This run uses the IHP SG13G2 PDK with a modified .lib file. The gates' delay, capacitance and power values were changed, so the results differ from those of the original IHP SG13G2. The other PDK files (.lef, .gds, wire RC) are unchanged.

**src/rtl/fetch_queue.sv**
```systemverilog
// rtl/fetch_queue.sv - instruction prefetch queue between instr_ROM and the decoder
// Runs fetch ahead of execution; a flush redirects fetch and discards buffered entries.
module fetch_queue #(
    parameter int D     = 12,
    parameter int W     = 9,
    parameter int DEPTH = 4
) (
    input  logic                       clk,
    input  logic                       reset,
    output logic [D-1:0]               rom_addr,
    input  logic [W-1:0]               rom_data,
    input  logic                       flush,
    input  logic [D-1:0]               flush_target,
    input  logic                       deq,
    output logic                       valid,
    output logic [W-1:0]               head_code,
    output logic [D-1:0]               head_pc,
    output logic [$clog2(DEPTH):0]     count,
    output logic                       at_end
);

    localparam int AW = $clog2(DEPTH);
    localparam int CW = AW + 1;

    logic [D-1:0]  fetch_pc;
    logic [AW-1:0] rd_ptr;
    logic [AW-1:0] wr_ptr;
    logic [W-1:0]  code_mem [DEPTH];
    logic [D-1:0]  pc_mem   [DEPTH];
    logic          deq_ok;
    logic          enq_ok;
    logic          last_pc;

    assign deq_ok   = deq && (count != '0);
    // A full queue still accepts a push when the head leaves on the same edge.
    assign enq_ok   = !at_end && ((count < CW'(DEPTH)) || deq_ok);
    assign last_pc  = (fetch_pc == '1);
    assign rom_addr = fetch_pc;

    always_ff @(posedge clk or negedge reset) begin
        if (!reset) begin
            fetch_pc <= '0;
            rd_ptr   <= '0;
            wr_ptr   <= '0;
            count    <= '0;
            at_end   <= 1'b0;
        end else if (flush) begin
            fetch_pc <= flush_target;
            rd_ptr   <= '0;
            wr_ptr   <= '0;
            count    <= '0;
            at_end   <= 1'b0;
        end else begin
            if (enq_ok) begin
                wr_ptr <= wr_ptr + 1'b1;
                // The top of the address space is the last fetch; no wrap back to 0.
                if (last_pc) begin
                    at_end <= 1'b1;
                end else begin
                    fetch_pc <= fetch_pc + 1'b1;
                end
            end
            if (deq_ok) begin
                rd_ptr <= rd_ptr + 1'b1;
            end
            case ({enq_ok, deq_ok})
                2'b10:   count <= count + 1'b1;
                2'b01:   count <= count - 1'b1;
                default: count <= count;
            endcase
        end
    end

    always_ff @(posedge clk) begin
        if (!flush && enq_ok) begin
            code_mem[wr_ptr] <= rom_data;
            pc_mem[wr_ptr]   <= fetch_pc;
        end
    end

    assign valid     = (count != '0);
    assign head_code = valid ? code_mem[rd_ptr] : '0;
    assign head_pc   = valid ? pc_mem[rd_ptr]   : '0;

    a_no_overflow: assert property (@(posedge clk) disable iff (!reset)
        count <= CW'(DEPTH));
    a_no_underflow: assert property (@(posedge clk) disable iff (!reset)
        (count == '0) |=> (count <= CW'(1)));

endmodule

```
**config.mk**
```make
export PLATFORM = ihp-sg13g2
export DESIGN_NAME = fetch_queue
export DESIGN_NICKNAME = d
export VERILOG_FILES = /design/src/rtl/fetch_queue.sv
export SDC_FILE = /design/constraint.sdc
export NUM_CORES = 1
export LEC_CHECK = 0
export BUFFER_PORTS_ARGS = -buffer_cell sg13g2_buf_4
export CAP_MARGIN = 20
export CELL_PAD_IN_SITES_DETAIL_PLACEMENT = 1
export CELL_PAD_IN_SITES_GLOBAL_PLACEMENT = 2
export CORE_MARGIN = 20
export CORE_UTILIZATION = 30
export DETAILED_ROUTE_END_ITERATION = 7
export GPL_TIMING_DRIVEN = 0
export LIB_FILES = /design/modified/sg13g2_stdcell_typ_1p20V_25C.lib
export PLACE_DENSITY = 0.62
export SLEW_MARGIN = 40
export SYNTH_ARGS = -nofsm -noshare
export SYNTH_HDL_FRONTEND = slang
export SYNTH_SLANG_ARGS = --single-unit
export TNS_END_PERCENT = 20
```
**constraint.sdc**
```tcl
create_clock -name clk -period 4.8 [get_ports clk]
set_input_delay 0.72 -clock clk [delete_from_list [all_inputs] [get_ports clk]]
set_output_delay 0.72 -clock clk [all_outputs]
set_load 0.005 [all_outputs]
```
**ihp-sg13g2_excerpts/config.mk**
```make
# Excerpt of ihp-sg13g2/config.mk
# A value set with ?= is a default, which the design's own settings replace.
export DONT_USE_CELLS += \
sg13g2_lgcp_1 \
sg13g2_sighold \
sg13g2_slgcp_1 \
sg13g2_dfrbp_2
export MIN_ROUTING_LAYER    ?= Metal2
export MAX_ROUTING_LAYER    ?= Metal5
```
**ihp-sg13g2_excerpts/tech.lef**
```lef
# Excerpt of ihp-sg13g2/lef/sg13g2_tech.lef
LAYER Metal2
  TYPE ROUTING ;
  DIRECTION VERTICAL ;
  PITCH 0.48 ;
  WIDTH 0.20 ;
END Metal2
LAYER Metal3
  TYPE ROUTING ;
  DIRECTION HORIZONTAL ;
  PITCH 0.42 ;
  WIDTH 0.20 ;
END Metal3
LAYER Metal4
  TYPE ROUTING ;
  DIRECTION VERTICAL ;
  PITCH 0.48 ;
  WIDTH 0.20 ;
END Metal4
LAYER Metal5
  TYPE ROUTING ;
  DIRECTION HORIZONTAL ;
  PITCH 0.42 ;
  WIDTH 0.20 ;
END Metal5
# Excerpt of ihp-sg13g2/lef/sg13g2_stdcell.lef
SITE CoreSite
  CLASS CORE ;
  SIZE 0.48 BY 3.78 ;
END CoreSite
```
**ihp-sg13g2_excerpts/setRC.tcl**
```tcl
# Excerpt of ihp-sg13g2/setRC.tcl
# Resistance in kohm and capacitance in pF, per um of wire. Final timing uses extracted values instead.
set_layer_rc -layer Metal2 -resistance 2.53519E-03 -capacitance 1.69121E-04
set_layer_rc -layer Metal3 -resistance 1.54329E-03 -capacitance 1.82832E-04
set_layer_rc -layer Metal4 -resistance 6.31424E-04 -capacitance 1.66454E-04
set_layer_rc -layer Metal5 -resistance 6.84051E-04 -capacitance 8.57431E-05
set_wire_rc -signal -resistance 2.07259E-03 -capacitance 1.73072E-04
set_wire_rc -clock -resistance 2.48603E-03 -capacitance 1.44812E-04
```
**ihp-sg13g2_excerpts/modified/cells.lib**
```liberty
/* modified .lib (not the original values) */
/* Excerpt of the modified library that the flow read. Cells: for some kinds of gate, the type with
   the most instances after synthesis of the first run. It also covers part of the worst setup path
   after layout of the first run. Some of that path's arcs have their delay table, with only the
   index points near the path's slews and loads. Of an arc's conditions, only those that set its
   delay on the path are kept. The other tables are samples, cut to their first index points. Other
   cells, attributes and tables are omitted. */
/* /design/modified/sg13g2_stdcell_typ_1p20V_25C.lib (modified) */
library (sg13g2_stdcell_typ_1p20V_25C) {
  delay_model : table_lookup;
  capacitive_load_unit (1,pf);
  leakage_power_unit : "1pW";
  time_unit : "1ns";
  voltage_unit : "1V";
  input_threshold_pct_fall : 50;
  input_threshold_pct_rise : 50;
  nom_voltage : 1.2;
  output_threshold_pct_fall : 50;
  output_threshold_pct_rise : 50;
  slew_lower_threshold_pct_fall : 20;
  slew_lower_threshold_pct_rise : 20;
  slew_upper_threshold_pct_fall : 80;
  slew_upper_threshold_pct_rise : 80;
  power_lut_template (POWER_7x7ds1) {
    variable_1 : input_transition_time;
    variable_2 : total_output_net_capacitance;
  }
  lu_table_template (TIMING_DELAY_7x7ds1) {
    variable_1 : input_net_transition;
    variable_2 : total_output_net_capacitance;
  }
  power_lut_template (passive_POWER_7x1ds1) {
    variable_1 : input_transition_time;
  }
  cell (sg13g2_a22oi_1) {
    area : 10.8486;
    cell_leakage_power : 151.363;
    pin (Y) {
      direction : "output";
      function : "!((A1*A2)+(B1*B2))";
      timing () {
        related_pin : "A1";
        timing_sense : negative_unate;
        timing_type : combinational;
        cell_rise (TIMING_DELAY_7x7ds1) {
          index_1 ("0.0186, 0.0966");
          index_2 ("0.001, 0.0234");
          values ( \
            "0.0567791, 0.194827", \
            "0.0861294, 0.229799" \
          );
        }
      }
    }
    pin (A1) {
      direction : "input";
      capacitance : 0.00294843;
    }
    pin (A2) {
      direction : "input";
      capacitance : 0.00294091;
    }
    pin (B1) {
      direction : "input";
      capacitance : 0.00288598;
    }
    pin (B2) {
      direction : "input";
      capacitance : 0.00286462;
    }
  }
  cell (sg13g2_and2_1) {
    area : 9.072;
    cell_leakage_power : 97.7031;
    pin (X) {
      direction : "output";
      function : "(A*B)";
      timing () {
        related_pin : "B";
        timing_sense : positive_unate;
        timing_type : combinational;
        cell_fall (TIMING_DELAY_7x7ds1) {
          index_1 ("0.0186, 0.0966");
          index_2 ("0.001, 0.0234, 0.039");
          values ( \
            "0.0854083, 0.163971, 0.212695", \
            "0.135339, 0.215474, 0.264397" \
          );
        }
      }
      internal_power () {
        related_pin : "B";
        rise_power (POWER_7x7ds1) {
          index_1 ("0.0186, 0.0966, 0.174");
          index_2 ("0.001, 0.0234");
          values ( \
            "0.00492669, 0.00518044", \
            "0.00477126, 0.00499841", \
            "0.00474294, 0.00493229" \
          );
        }
      }
    }
    pin (A) {
      direction : "input";
      capacitance : 0.00361044;
    }
    pin (B) {
      direction : "input";
      capacitance : 0.00360129;
    }
  }
  cell (sg13g2_buf_1) {
    area : 7.2576;
    cell_leakage_power : 91.5631;
    pin (X) {
      direction : "output";
      function : "A";
      timing () {
        related_pin : "A";
        timing_sense : positive_unate;
        timing_type : combinational;
        cell_rise (TIMING_DELAY_7x7ds1) {
          index_1 ("0.0186, 0.0966, 0.174, 0.3294");
          index_2 ("0.039, 0.0648, 0.108, 0.18");
          values ( \
            "0.162069, 0.235435, 0.357988, 0.562242", \
            "0.196733, 0.269984, 0.392724, 0.59688", \
            "0.21863, 0.292005, 0.414581, 0.619045", \
            "0.25111, 0.324153, 0.446586, 0.650852" \
          );
        }
      }
    }
    pin (A) {
      direction : "input";
      capacitance : 0.00269343;
    }
  }
  cell (sg13g2_buf_4) {
    area : 14.5152;
    pin (X) {
      direction : "output";
      function : "A";
      timing () {
        related_pin : "A";
        timing_sense : positive_unate;
        timing_type : combinational;
        cell_fall (TIMING_DELAY_7x7ds1) {
          index_1 ("0.0186, 0.0966");
          index_2 ("0.001, 0.0936, 0.156");
          values ( \
            "0.0636935, 0.129179, 0.1653", \
            "0.101842, 0.168356, 0.204637" \
          );
        }
      }
    }
    pin (A) {
      direction : "input";
      capacitance : 0.00440556;
    }
  }
  cell (sg13g2_dfrbpq_1) {
    area : 48.9888;
    cell_leakage_power : 479.885;
    pin (Q) {
      direction : "output";
      function : "IQ";
      timing () {
        related_pin : "CLK";
        timing_sense : non_unate;
        timing_type : rising_edge;
        cell_rise (TIMING_DELAY_7x7ds1) {
          index_1 ("0.0186, 0.0966, 0.174");
          index_2 ("0.001, 0.0234, 0.039");
          values ( \
            "0.287614, 0.407663, 0.487364", \
            "0.356745, 0.477852, 0.557767", \
            "0.403976, 0.52486, 0.604755" \
          );
        }
      }
    }
    pin (CLK) {
      direction : "input";
      capacitance : 0.00274198;
      internal_power () {
        rise_power (passive_POWER_7x1ds1) {
          index_1 ("0.0186, 0.0966");
          values ( \
            "0.0082851, 0.00799537" \
          );
        }
      }
    }
    pin (D) {
      direction : "input";
      capacitance : 0.00140542;
    }
    pin (RESET_B) {
      direction : "input";
      capacitance : 0.00503579;
    }
    ff (IQ,IQN) {
      clear : "RESET_B'";
      clocked_on : "CLK";
      next_state : "D";
    }
  }
  cell (sg13g2_inv_1) {
    area : 5.4432;
    cell_leakage_power : 51.6626;
    pin (Y) {
      direction : "output";
      function : "!(A)";
      timing () {
        related_pin : "A";
        timing_sense : negative_unate;
        timing_type : combinational;
        cell_rise (TIMING_DELAY_7x7ds1) {
          index_1 ("0.0186, 0.0966, 0.174");
          index_2 ("0.001, 0.0234, 0.039");
          values ( \
            "0.0234438, 0.0967825, 0.146076", \
            "0.0454101, 0.145212, 0.19647", \
            "0.0563836, 0.183574, 0.24081" \
          );
        }
      }
    }
    pin (A) {
      direction : "input";
      capacitance : 0.00275275;
    }
  }
  cell (sg13g2_mux2_1) {
    area : 18.144;
    cell_leakage_power : 194.608;
    pin (X) {
      direction : "output";
      function : "(!S*A0)+(S*A1)";
      internal_power () {
        related_pin : "S";
        rise_power (POWER_7x7ds1) {
          index_1 ("0.0186, 0.0966");
          index_2 ("0.001, 0.0234, 0.039");
          values ( \
            "0.00934907, 0.00974109, 0.00976942", \
            "0.00925499, 0.00962713, 0.00968728" \
          );
        }
      }
    }
    pin (A0) {
      direction : "input";
      capacitance : 0.00294738;
    }
    pin (A1) {
      direction : "input";
      capacitance : 0.00305769;
    }
    pin (S) {
      direction : "input";
      capacitance : 0.00535333;
    }
  }
  cell (sg13g2_mux4_1) {
    area : 38.1024;
    pin (X) {
      direction : "output";
      function : "(A0*(!S0*!S1))+(A1*(S0*!S1))+(A2*(!S0*S1))+(A3*(S0*S1))";
      timing () {
        related_pin : "S0";
        timing_sense : negative_unate;
        timing_type : combinational;
        when : "(A2 * !A3 * S1)";
        cell_fall (TIMING_DELAY_7x7ds1) {
          index_1 ("0.174, 0.3294, 0.6408, 1.263");
          index_2 ("0.001, 0.0234");
          values ( \
            "0.275266, 0.360824", \
            "0.314659, 0.400014", \
            "0.373511, 0.459151", \
            "0.458967, 0.545176" \
          );
        }
      }
    }
    pin (A0) {
      direction : "input";
      capacitance : 0.00294934;
    }
    pin (A1) {
      direction : "input";
      capacitance : 0.00292532;
    }
    pin (A2) {
      direction : "input";
      capacitance : 0.00294791;
    }
    pin (A3) {
      direction : "input";
      capacitance : 0.00301338;
    }
    pin (S0) {
      direction : "input";
      capacitance : 0.00874371;
    }
    pin (S1) {
      direction : "input";
      capacitance : 0.00531913;
    }
  }
  cell (sg13g2_nand2_1) {
    area : 7.2576;
    cell_leakage_power : 84.4954;
    pin (Y) {
      direction : "output";
      function : "!(A*B)";
      timing () {
        related_pin : "A";
        timing_sense : negative_unate;
        timing_type : combinational;
        cell_rise (TIMING_DELAY_7x7ds1) {
          index_1 ("0.0186, 0.0966");
          index_2 ("0.001, 0.0234");
          values ( \
            "0.0222636, 0.0851231", \
            "0.0428315, 0.126923" \
          );
        }
      }
    }
    pin (A) {
      direction : "input";
      capacitance : 0.0031168;
    }
    pin (B) {
      direction : "input";
      capacitance : 0.00321637;
    }
  }
  cell (sg13g2_nor2_1) {
    area : 7.2576;
    cell_leakage_power : 77.1189;
    pin (Y) {
      direction : "output";
      function : "!(A+B)";
      timing () {
        related_pin : "A";
        timing_sense : negative_unate;
        timing_type : combinational;
        cell_rise (TIMING_DELAY_7x7ds1) {
          index_1 ("0.0186, 0.0966, 0.174");
          index_2 ("0.001, 0.0234, 0.039");
          values ( \
            "0.0616634, 0.254188, 0.386163", \
            "0.0964476, 0.299939, 0.432358", \
            "0.115348, 0.339858, 0.473966" \
          );
        }
      }
    }
    pin (A) {
      direction : "input";
      capacitance : 0.00334475;
    }
    pin (B) {
      direction : "input";
      capacitance : 0.00321097;
    }
  }
  cell (sg13g2_o21ai_1) {
    area : 9.072;
    cell_leakage_power : 183.628;
    pin (Y) {
      direction : "output";
      function : "!((A1+A2)*B1)";
      timing () {
        related_pin : "A1";
        timing_sense : negative_unate;
        timing_type : combinational;
        cell_rise (TIMING_DELAY_7x7ds1) {
          index_1 ("0.0186, 0.0966, 0.174");
          index_2 ("0.001, 0.0234, 0.039");
          values ( \
            "0.078873, 0.26388, 0.390561", \
            "0.112511, 0.302118, 0.429133", \
            "0.134383, 0.334843, 0.462323" \
          );
        }
      }
    }
    pin (A1) {
      direction : "input";
      capacitance : 0.00354013;
    }
    pin (A2) {
      direction : "input";
      capacitance : 0.00350763;
    }
    pin (B1) {
      direction : "input";
      capacitance : 0.00337011;
    }
  }
  cell (sg13g2_or2_1) {
    area : 9.072;
    cell_leakage_power : 121.789;
    pin (X) {
      direction : "output";
      function : "(A+B)";
      timing () {
        related_pin : "A";
        timing_sense : positive_unate;
        timing_type : combinational;
        cell_rise (TIMING_DELAY_7x7ds1) {
          index_1 ("0.0186, 0.0966");
          index_2 ("0.001, 0.0234");
          values ( \
            "0.0580577, 0.126011", \
            "0.0963363, 0.164829" \
          );
        }
      }
    }
    pin (A) {
      direction : "input";
      capacitance : 0.00338219;
    }
    pin (B) {
      direction : "input";
      capacitance : 0.00314705;
    }
  }
  cell (sg13g2_tiehi) {
    area : 7.2576;
    cell_leakage_power : 38.3236;
    pin (L_HI) {
      direction : "output";
      function : "1";
    }
  }
  cell (sg13g2_xnor2_1) {
    area : 14.5152;
    cell_leakage_power : 183.081;
    pin (Y) {
      direction : "output";
      function : "!(A^B)";
      timing () {
        related_pin : "A";
        timing_sense : non_unate;
        timing_type : combinational;
        cell_rise (TIMING_DELAY_7x7ds1) {
          index_1 ("0.0186, 0.0966, 0.174");
          index_2 ("0.001, 0.0234");
          values ( \
            "0.0582038, 0.199464", \
            "0.0876734, 0.233884", \
            "0.105981, 0.263613" \
          );
        }
      }
    }
    pin (A) {
      direction : "input";
      capacitance : 0.00528448;
    }
    pin (B) {
      direction : "input";
      capacitance : 0.00478301;
    }
  }
}
```
Results with the modified .lib:
; ---- After elaboration in Yosys (flattened, before gate mapping)
; Memories as Yosys holds them, arrays and structs flattened.
; Cells that the tools add are included.
[word_totals]
ramBits = 84
output_inout_bits = 38
word_cells = 46
ff_bits = 20
memories = 2
in_bits = 25
[op_classes]
addsub = 5
n_eq_ne = 4
n_mux = 16
n_reduce_logical = 13
magnitude_cmp = 1
[memory_table]
columns = name, words, word_bits, rd, rd_ports_with_merged_regs, write_ports, line
row1 = pc_mem, 4, 12, 1, 0, 1, 29  ; logic [D-1:0] pc_mem [DEPTH];
row2 = code_mem, 4, 9, 1, 0, 1, 28  ; logic [W-1:0] code_mem [DEPTH];
[op_table]
columns = cell, count
row1 = 12-bit 2-to-1 mux, 4
row2 = 12-bit by 1-bit adder with 12-bit output (second input constant), 1
row3 = 12-bit equality test (second input constant), 1
row4 = 9-bit 2-to-1 mux, 1
row5 = 2-bit 2-to-1 mux, 4
row6 = 3-bit case mux with 2 select lines, 1
row7 = 2-bit nonzero test, 3
row8 = 3-bit nonzero test, 2
row9 = 1-bit 2-to-1 mux, 5
row10 = 2-bit by 1-bit adder with 2-bit output (second input constant), 2
row11 = 2-bit AND reduction, 2
row12 = 3-bit by 1-bit adder with 3-bit output (second input constant), 1
row13 = 1-bit logical AND, 3
row14 = 3-bit less-than comparator (second input constant), 1
row15 = 3-bit 2-to-1 mux, 1
row16 = 3-bit by 1-bit subtractor with 3-bit output (second input constant), 1
row17 = 2-bit by 1-bit equality test with 1-bit output (second input constant), 1
row18 = 2-bit equality test (second input constant), 1
row19 = 1-bit zero test, 2
row20 = 2-bit inequality test (second input constant), 1
row21 = 1-bit logical OR, 1

; ---- Depth between registers and ports, before layout
; Gate-level depths: netlist of the first run.
[logic_depth]
depth_word = 7
ltp_mapped = 8

; ---- Worst setup path after synthesis of the first run
; No wires, ideal clock.
[synth_path]
path_type = register to output
start = reg rd_ptr[0]
end = out head_pc[10]
n_path_buf = 2
arrival_time_ns = 1.270
t_required_ns = 4.080
setup_slack_ns = 2.810
stages_incl_launch_ff = 5
path_cell_list = dfrbpq_1 -> buf_1 -> buf_1 -> mux4_1 -> and2_1
[synth_via]
elab_chain_len = 2
[synth_rtl]
columns = element, line
row1 = start: declaration, 26  ; logic [AW-1:0] rd_ptr;
row2 = start signal: assignment, 64  ; rd_ptr <= rd_ptr + 1'b1;
row3 = memory 4 x 12 bit, n/a
row4 = 12-bit 2-to-1 mux, 83  ; assign head_pc = valid ? pc_mem[rd_ptr] : '0;
row5 = end: declaration, 17  ; output logic [D-1:0] head_pc,
; Every way passes these cells.

; ---- Worst setup path after layout of the first run
; Ends and elaborated chain as after synthesis.

; ---- Cells and area after synthesis of the first run, for the excerpt's cell types
[synth_cell_usage]
columns = cell, count, total_area_um2
row1 = dfrbpq_1, 104, 5094.8
row2 = mux2_1, 84, 1524.1
row3 = and2_1, 25, 226.8
row4 = mux4_1, 22, 838.3
row5 = buf_1, 22, 159.7
row6 = nor2_1, 19, 137.9
row7 = o21ai_1, 12, 108.9
row8 = nand2_1, 12, 87.1
row9 = inv_1, 11, 59.9
row10 = a22oi_1, 7, 75.9
row11 = buf_4, 4, 58.1
row12 = xnor2_1, 2, 29.0
row13 = or2_1, 2, 18.1
row14 = tiehi, 1, 7.3
row15 = types not in the excerpt (18), 63, 727.6
row16 = total, 390, 9153.4

; ---- Worst setup path after layout of the first run, arc by arc
; Extracted parasitics: loads include the wires, and delays are computed at the effective capacitance, not at the whole load.
[layout_launch]
path_type = register to output
launch_clock_arrival_ns = 0.3282
[layout_arcs]
columns = cell, pins, edge_in_out, wire_delay_in_ns, input_slew_ns, fanout, load_cap_pF, arc_delay_ns
row1 = dfrbpq_1, CLK -> Q, rise -> rise, 0.0000, 0.0320, 1, 0.0031, 0.3107
row2 = buf_1, A -> X, rise -> rise, 0.0000, 0.0453, 5, 0.0486, 0.2008
row3 = buf_1, A -> X, rise -> rise, 0.0002, 0.2066, 3, 0.0476, 0.2489
row4 = buf_1, A -> X, rise -> rise, 0.0003, 0.2034, 8, 0.1060, 0.4126
row5 = mux4_1, S0 -> X, rise -> fall, 0.0030, 0.4423, 1, 0.0097, 0.3689
row6 = and2_1, B -> X, fall -> fall, 0.0002, 0.0691, 1, 0.0057, 0.1345
row7 = buf_4, A -> X, fall -> fall, 0.0001, 0.0446, 1, 0.0074, 0.0810
[layout_path_end]
arrival_time_ns = 2.0895
t_required_ns = 4.0800
setup_slack_ns = 1.9905

Results with the modified .lib:
==> results of run 1 <==
==> stage by stage <==
step	util, %	setup WS, ps	power, W	area (um^2)	hold WS, ps
after global placement	36.0	2440	0.00187	10700	499
after floorplan	-	2810	0.00166	9760	483
after CTS	39.3	1890	0.00269	11700	522
after global routing	39.3	1800	0.00279	11700	525
after detailed placement	36.7	2190	0.00190	10900	501
final	39.3	1990	0.00265	11700	516
==> per-layer routing <==
layer / global-route usage (%) / wire length, um / part of all wire (%)
Metal5: 0 / 0 / 0
Metal3: 10.1 / 9390 / 50
Metal4: 0 / 119 / 0.63
Metal2: 12.9 / 9410 / 50
==> cell usage in the layout (no fill, tap or decap), types with 16 or more instances in the layout <==
master | synthesis | final
buf_16 | 0 | 16
mux4_1 | 22 | 22
buf_4 | 4 | 66
inv_1 | 11 | 19
mux2_1 | 84 | 84
dfrbpq_1 | 104 | 104
buf_1 | 22 | 51
nor2_1 | 19 | 19
and2_1 | 25 | 25
tiehi | 1 | 84
==> sequential cells by signal, indices dropped and copies added (netlist names) <==
name,count
wr_ptr,2
at_end,1
rd_ptr,2
rom_addr,12
count,3
pc_mem,48
code_mem,36
==> area by class of cell <==
type / count / share of cell area [%]
plain buffers: 35 / 2.82
clock buffers: 17 / 6.43
clock inverters: 8 / 0.373
inverters: 11 / 0.514
multi-input cells: 239 / 31.4
flip-flops and latches: 104 / 43.7
tie cells: 84 / 5.23
repair buffers: 91 / 9.52
==> path summary, 6_finish.rpt <==
check / from / endpoint / slack [ps] / cells after the start
max: rd_ptr[0]$_DFFE_PN0P_ / head_pc[10] / 1990 / 6
min: code_mem[3][2]$_DFFE_PP_ / code_mem[3][2]$_DFFE_PP_ / 520 / 1
max reg2reg: count[2]$_DFFE_PN0P_ / pc_mem[3][11]$_DFFE_PP_ / 2300 / 11
min reg2reg: code_mem[3][2]$_DFFE_PP_ / code_mem[3][2]$_DFFE_PP_ / 520 / 1
max in group asynchronous: reset / rom_addr[0]$_DFFE_PN0P_ / 3740 / 2
min in group asynchronous: reset / wr_ptr[0]$_DFFE_PN0P_ / 850 / 2
==> logic make-up (layout without fill, tap and decap cells) <==
logic type,after synthesis,in the layout,synth area share [%]
xor+xnor,4,4,0.634
simple gates,100,100,10.3
flops,104,104,55.7
mux,106,106,25.8
other cells,1,84,0.0793
compound gates,29,29,3.27
buf+inv,46,162,4.24
==> power groups by stage <==
stage                     logic (W)  clock network (W)  registers, W
final                      0.000555           0.000775       0.00132
after global routing       0.000615           0.000827       0.00134
after CTS                  0.000572           0.000793       0.00132
after detailed placement   0.000568                  0       0.00133
after global placement     0.000546                  0       0.00132
after floorplan            0.000379                  0       0.00128
==> worst max-delay path, cell delays in order (launching register included) <==
cell and delay [ps]:
dfrbpq_1 310, buf_1 200, buf_1 250, buf_1 410
mux4_1 370, and2_1 130, buf_4 80
==> metrics.cfg, run 1 <==
[sta]
tightestPinTransition_ps=487
max_slew_margin_pct=80.6
drv_slew=0
fin_worst_skew_ps=7.10
rsz0062_at_grt=no
fin_crit_sh_pct=58.5
final-setup-viol-count=0
layout_min_cycle_time_ps=2810
drv_fanout=1
fin_setup_tns_ps=0
hold_violations=0
fmax_mhz=356

[clocking]
cts_tree=done
post-cts-setup-buffers=0
clkSinkCount=104
cts.htree.levels=4
cts-root-buf=buf_8
cts_resized=0
numCtsBuffers=17
clock_latency_ps=330
clockBufferDepth=2
path_clk_slew_ps=30
cts_hold_buf=0

[placed_design]
placedCellCount=564
port_buffers=62
dp.final_hpwl_um=14800
gp_congestion=0.495

[power]
comb_power_share_pct=21.0
pwr-share-seq_pct=49.7
p_int_w=0.00206
power.switching_w=0.000585
powerDensity_nw_per_um2=227
peakVddDrop_mv=1.95
sw_frac_of_total_pct=22.1
clkPwrFrac_pct=29.3
leakagePower_nw=798

[logic_synthesis]
netlist_top_cells_count=dfrbpq_1 (104), mux2_1 (84), and2_1 (25)
synth_seq_area_share_pct=55.7
syn_avg_cell_area_um2=23.5
synth.distinct_cells=32
yosysMostFrequentCell=dfrbpq_1
synthCells=390
synth_top_area_share_pct=55.7
synthTopCellsByArea=dfrbpq_1 (56%), mux2_1 (17%), mux4_1 (9.2%)
syn-cell-area_um2=9150
synth-seq-cells=104
ys_warn_count=1
synthFlopType=dfrbpq_1
yosys.area.top_type=dfrbpq_1

[drt]
wl_um=18900
ant_nets=0
wire_per_inst_um=32.1
first_iter_violations=84
vias=3381
drc_errors=0
first_pass_iters=4
viasPerCell=5.74

[worst_setup_path]
crit_fanout=8
crit_required_ps=4080
crit_path_start_kind=flip-flop
crit_type=flip-flop to primary output
crit_arrival_ps=2090
end_kind=primary output

[final_layout]
multi_input_area_um2=3660
nNetsFinal=608
final_cells=589
area_growth_pct=27.4
final-seq-area_um2=5090
diodes=0
layout-drive-gt1-share_pct=16.3
fillers=1960

[job]
drv_cap=0

[floorplanning]
die_w_um=215
rows=45
core_area_um2=29600
start_util_pct=30.9
nWellTaps=0
pin_count=63
die_area_um2=46100
die_y_um=215

[status]
status=finished, violations left
violations=fanout limit

[global_routing]
grt_pass1_wl_um=28500
grtUsageTotal_pct=5.70
grt_max_degree=17
antenna_found_initial=0
grt_overflow=0
first_global_vias=3879

[hold_path]
hold_class=flip-flop to flip-flop

Power figures use the tool's default switching activity.
==> run 2, diff against run 1 <==
ABC_AREA = 1   (was default)
PLACE_DENSITY = 0.69   (was 0.62)
clock period = 2.6 ns   (was 4.8 ns; I/O delays follow)
Results with the modified .lib:
==> metrics.cfg, run 2 <==
[status]
status=finished, violations left
violations=fanout limit

[clocking]
clock_latency_ps=340  ; about the same
cts_resized=0  ; unchanged
cts_tree=done
path_clk_slew_ps=30  ; about the same
clkSinkCount=104  ; unchanged
cts-root-buf=buf_8
clockBufferDepth=2  ; unchanged
numCtsBuffers=17  ; unchanged
post-cts-setup-buffers=0  ; unchanged
cts_hold_buf=0  ; unchanged
cts.htree.levels=4  ; unchanged

[global_routing]
grt_overflow=0  ; unchanged
grt_max_degree=17  ; unchanged
grt_pass1_wl_um=38100  ; +34%
antenna_found_initial=0  ; unchanged
grtUsageTotal_pct=7.33  ; +1.6 points
first_global_vias=5204  ; +34%

[power]
clkPwrFrac_pct=26.6  ; -2.7 points
pwr-share-seq_pct=45.7  ; -4.0 points
peakVddDrop_mv=8.15  ; +320%
powerDensity_nw_per_um2=458  ; +100%
power.switching_w=0.00164  ; +180%
p_int_w=0.00382  ; +85%
leakagePower_nw=789  ; -1.0%
comb_power_share_pct=27.7  ; +6.7 points
sw_frac_of_total_pct=30.0  ; +7.9 points

[floorplanning]
pin_count=63  ; unchanged
start_util_pct=31.2  ; +0.28 points
die_area_um2=46800  ; +1.6%
nWellTaps=0  ; unchanged
core_area_um2=30000  ; +1.1%
die_w_um=216  ; +0.82%
die_y_um=216  ; +0.82%
rows=45  ; unchanged

[worst_setup_path]
endpoint=head_pc[11]
cp.depth=8  ; +2
path_cells=buf_1, inv_1, buf_1, buf_1, buf_1, o21ai_1, a21oi_1, buf_4
crit_family=buffers and inverters
cpPeakStageDelay_ps=310  ; -100 ps
crit_fanout=8  ; unchanged
rrSetupSlack_ps=320  ; -1980 ps
crit_path_start_kind=flip-flop
path_buf_inv=6  ; +2
crit_required_ps=2210  ; -1870 ps
crit_top_cell=buf_1
crit_type=flip-flop to primary output
reg2reg_depth=13  ; +2
regToRegEndpoint=rom_addr[3]$_DFFE_PN0P_
crit_arrival_ps=2030  ; -60 ps
r2r_start=rom_addr[0]$_DFFE_PN0P_
end_kind=primary output
cpMaxStageDelayCell=dfrbpq_1
startpoint=rd_ptr[0]$_DFFE_PN0P_

[logic_synthesis]
synthFlopType=dfrbpq_1
synthTopCellsByArea=dfrbpq_1 (55%), o21ai_1 (12%), nand2_1 (9.9%)
syn-cell-area_um2=9340  ; +2.0%
synthCells=623  ; +60%
synth_seq_area_share_pct=54.6  ; -1.1 points
netlist_top_cells_count=nand2_1 (128), o21ai_1 (122), dfrbpq_1 (104)
ys_warn_count=1  ; unchanged
syn_avg_cell_area_um2=15.0  ; -36%
synth_top_area_share_pct=54.6  ; -1.1 points
yosys.area.top_type=dfrbpq_1
synth.distinct_cells=17  ; -47%
synth-seq-cells=104  ; unchanged
yosysMostFrequentCell=nand2_1

[sta]
final-setup-viol-count=0  ; unchanged
max_slew_margin_pct=86.7  ; +6.2 points
hold_violations=0  ; unchanged
fmax_mhz=414
fin_worst_skew_ps=4.31  ; -2.79 ps
rsz0062_at_grt=no
layout_min_cycle_time_ps=2420
fin_crit_sh_pct=92.9
drv_slew=0  ; unchanged
drv_fanout=1  ; unchanged
tightestPinTransition_ps=332  ; -155 ps
fin_setup_tns_ps=0  ; unchanged

[drt]
viasPerCell=5.54  ; -3.5%
first_iter_violations=156  ; +86%
drc_errors=0  ; unchanged
wire_per_inst_um=30.3  ; -5.6%
first_pass_iters=4  ; unchanged
vias=4621  ; +37%
ant_nets=0  ; unchanged
wl_um=25300  ; +34%

[final_layout]
layout_commonest_cell=nand2_1
area_growth_pct=27.7
final_cell_mix=nand2_1 (128), o21ai_1 (122), dfrbpq_1 (104), tiehi (84), buf_1 (81)
layout-drive-gt1-share_pct=10.6  ; -5.7 points
largest_reg_flops=48  ; unchanged
nNetsFinal=853  ; +40%
diodes=0  ; unchanged
top_register=pc_mem
final_util_pct=39.8  ; +0.46 points

[placed_design]
dp.final_hpwl_um=19600  ; +33%
port_buffers=61  ; -1.6%
gp_congestion=0.538  ; +8.8%

[hold_path]
hold_class=input pin to flip-flop
min-delay-start=deq

[job]
drv_cap=0  ; unchanged

==> run 2: worst min path at each step <==
stage	to	slack [ps]	cells past startpoint
final	rd_ptr[0]$_DFFE_PN0P_	300	3
after global routing	rd_ptr[0]$_DFFE_PN0P_	310	3
after CTS	rd_ptr[0]$_DFFE_PN0P_	290	3
after detailed placement	code_mem[0][5]$_DFFE_PP_	470	2
after global placement	code_mem[0][2]$_DFFE_PP_	470	2
after floorplan	code_mem[0][0]$_DFFE_PP_	450	2
==> run 2: layout make-up <==
class                           count  area, um^2
Buffer                             42         339
Clock buffer                       17         749
Clock inverter                      8        43.5
Fill cell                        2147       18000
Inverter                           65         361
Multi-Input combinational cell    411        3540
Sequential cell                   104        5090
Tie cell                           84         610
Timing Repair Buffer              103        1190
==> run 2: logic make-up after synthesis <==
group | count (synthesis) | synth area share, %
simple gates | 233 | 20.2
flops | 104 | 54.6
other cells | 1 | 0.0777
xor+xnor | 6 | 0.933
compound gates | 172 | 16.7
buf+inv | 107 | 7.50
==> run 2: through the flow <==
stage | area (um^2) | worst slack, ps | hold slack [ps] | cells | total power, W
finish | 11900 | 184 | 303 | 834 | 0.00546
global route | 11900 | 54.1 | 307 | 834 | 0.00579
CTS | 11900 | 183 | 295 | 834 | 0.00552
detailed placement | 11100 | 343 | 471 | 809 | 0.00405
global placement | 10800 | 552 | 466 | 767 | 0.00391
floorplan | 9940 | 849 | 450 | 706 | 0.00322
==> run 2: per-layer routing <==
layer	part of all wire, %	vias to the layer above	GRT usage (%)	wire (um)
Metal1	-	2443	-	-
Metal2	51	2150	17.2	12800
Metal3	49	28	12.6	12300
Metal4	0.63	0	0.0280	159
Metal5	0	-	0	0
==> run 2: worst min-delay path, delay by kind of cell <==
kind	cells	cell delay, ps
compound gates	1	70
buf+inv	1	60
simple gates	1	60
==> run 2: power groups by stage <==
stage / Sequential, W / Clock [W] / Combinational, W
2_1_floorplan: 0.00244 / 0 / 0.000773
3_3_place_gp: 0.00250 / 0 / 0.00141
3_5_place_dp: 0.00251 / 0 / 0.00153
4_1_cts: 0.00250 / 0.00148 / 0.00155
5_1_grt: 0.00254 / 0.00154 / 0.00171
6_report: 0.00249 / 0.00145 / 0.00151
==> run 3, diff against run 2 <==
ABC_AREA = 0   (was 1)
PLACE_DENSITY = 0.62   (was 0.69)
Results with the modified .lib:
==> metrics.cfg, run 3 (synthesis gave the netlist of run 1 again) <==
[worst_setup_path]
crit_arrival_ps=2040  ; about the same
path_cells=buf_1, buf_2, buf_1, mux4_1, and2_1, buf_4
crit_family=buffers and inverters
cpPeakStageDelay_ps=420  ; +110 ps
crit_top_cell=buf_1
rrSetupSlack_ps=220  ; -100 ps
path_buf_inv=4  ; -2
end_kind=primary output
crit_required_ps=2210  ; about the same
crit_path_start_kind=flip-flop
crit_fanout=8  ; unchanged
cpMaxStageDelayCell=buf_1
crit_type=flip-flop to primary output

[final_layout]
largest_reg_flops=48  ; unchanged
top_register=pc_mem
layout-drive-gt1-share_pct=17.1  ; +6.6 points
final_cell_mix=dfrbpq_1 (104), mux2_1 (84), tiehi (84), buf_4 (66), buf_1 (46)
diodes=0  ; unchanged
final_cells=589  ; -29%
area_growth_pct=27.5
nNetsFinal=608  ; -29%
layout_commonest_cell=dfrbpq_1

[sta]
drv_slew=0  ; unchanged
final-setup-viol-count=0  ; unchanged
layout_min_cycle_time_ps=2430  ; +9.96 ps
rsz0062_at_grt=no
max_slew_margin_pct=80.6  ; -6.2 points
drv_fanout=1  ; unchanged
fmax_mhz=412  ; -0.41%
fin_worst_skew_ps=7.02  ; +2.71 ps
fin_setup_tns_ps=0  ; unchanged
tightestPinTransition_ps=487  ; +155 ps
fin_crit_sh_pct=93.3  ; +0.38 points
hold_violations=0  ; unchanged

[global_routing]
first_global_vias=3879  ; -25%
grtUsageTotal_pct=5.70  ; -1.6 points
grt_overflow=0  ; unchanged
grt_max_degree=17  ; unchanged
antenna_found_initial=0  ; unchanged
grt_pass1_wl_um=28500  ; -25%

[placed_design]
placedCellCount=564  ; -30%
gp_congestion=0.495  ; -8.0%
dp.final_hpwl_um=14800  ; -25%
port_buffers=62  ; +1.6%

[floorplanning]
die_y_um=215  ; -0.81%
pin_count=63  ; unchanged
die_area_um2=46100  ; -1.6%
nWellTaps=0  ; unchanged
rows=45  ; unchanged
core_area_um2=29600  ; -1.1%
start_util_pct=30.9  ; -0.28 points
die_w_um=215  ; -0.81%

[drt]
viasPerCell=5.74  ; +3.5%
topRoutingLayerUsed=Metal4
drc_errors=0  ; unchanged
first_iter_violations=95  ; -39%
wl_metal2_um=9410  ; -27%
first_pass_iters=4  ; unchanged
wl_um=18900  ; -25%
metal3WireLength_um=9380  ; -24%
wl_metal4_um=119  ; -25%
wire_per_inst_um=32.1  ; +5.9%
ant_nets=0  ; unchanged
vias=3378  ; -27%

[status]
status=finished, violations left
violations=fanout limit

[clocking]
clock_latency_ps=330  ; about the same
path_clk_slew_ps=30  ; about the same
cts_tree=done
cts.htree.levels=4  ; unchanged
numCtsBuffers=17  ; unchanged
cts-root-buf=buf_8
clkSinkCount=104  ; unchanged
clockBufferDepth=2  ; unchanged

[power]
powerDensity_nw_per_um2=419  ; -8.5%
leakagePower_nw=797  ; +1.0%
peakVddDrop_mv=3.60  ; -56%

[job]
drv_cap=0  ; unchanged

[hold_path]
hold_class=input pin to flip-flop

run 3: area by class of cell:
| type | instances | area (um^2) |
|---|---|---|
| multi-input cells | 239 | 3660 |
| inverters | 11 | 59.9 |
| clock buffers | 17 | 749 |
| tie cells | 84 | 610 |
| flip-flops and latches | 104 | 5090 |
| repair buffers | 91 | 1120 |
| plain buffers | 35 | 328 |
| fillers | 1959 | 18000 |
| clock inverters | 8 | 43.5 |
run 3: where the power goes:
part	internal [W]	switching, W
clock network	0.000927	0.000503
registers	0.00221	0.000216
logic	0.000665	0.000360
total	0.00381	0.00108
run 3: layer usage:
metal | vias to the layer above | global-route usage, %
Metal1 | 1809 | -
Metal2 | 1558 | 12.9
Metal3 | 11 | 10.1
Metal4 | 0 | 0
Metal5 | - | 0
run 3: timing repair:
action / CTS / global route
setup endpoints to repair: 0 / 28
setup buffers: 0 / 0
resized for setup: 0 / 5
hold buffers: 0 / 0
run 3: stage by stage:
step           util, %  hold slack [ps]  instance area (um^2)  setup WS, ps  power [W]
2_1_floorplan        -              483                  9760           923    0.00307
3_3_place_gp      36.0              499                 10700           472    0.00345
3_5_place_dp      36.7              501                 10900          72.3    0.00350
4_1_cts           39.3              249                 11700          20.2    0.00496
5_1_grt           39.4              258                 11700          11.5    0.00515
6_report          39.4              270                 11700           174    0.00488
run 3: path summary, 6_finish.rpt:
check                                              start                       end  cells after the start
worst min register to register  code_mem[3][2]$_DFFE_PP_  code_mem[3][2]$_DFFE_PP_                      1
min in group asynchronous                          reset     wr_ptr[0]$_DFFE_PN0P_                      2
worst max-delay path               rd_ptr[0]$_DFFE_PN0P_                head_pc[0]                      6
worst min-delay path                     flush_target[6]   rom_addr[6]$_DFFE_PN0P_                      3
worst max register to register      count[2]$_DFFE_PN0P_    pc_mem[1][8]$_DFFE_PP_                     10
max in group asynchronous                          reset   rom_addr[0]$_DFFE_PN0P_                      2
run 3: tightest hold or removal path, delay by kind of cell:
kind | cells | cell delay, ps
and+or+nand+nor | 1 | 30
AOI/OAI and AO/OA | 1 | 50
buffers and inverters | 1 | 60
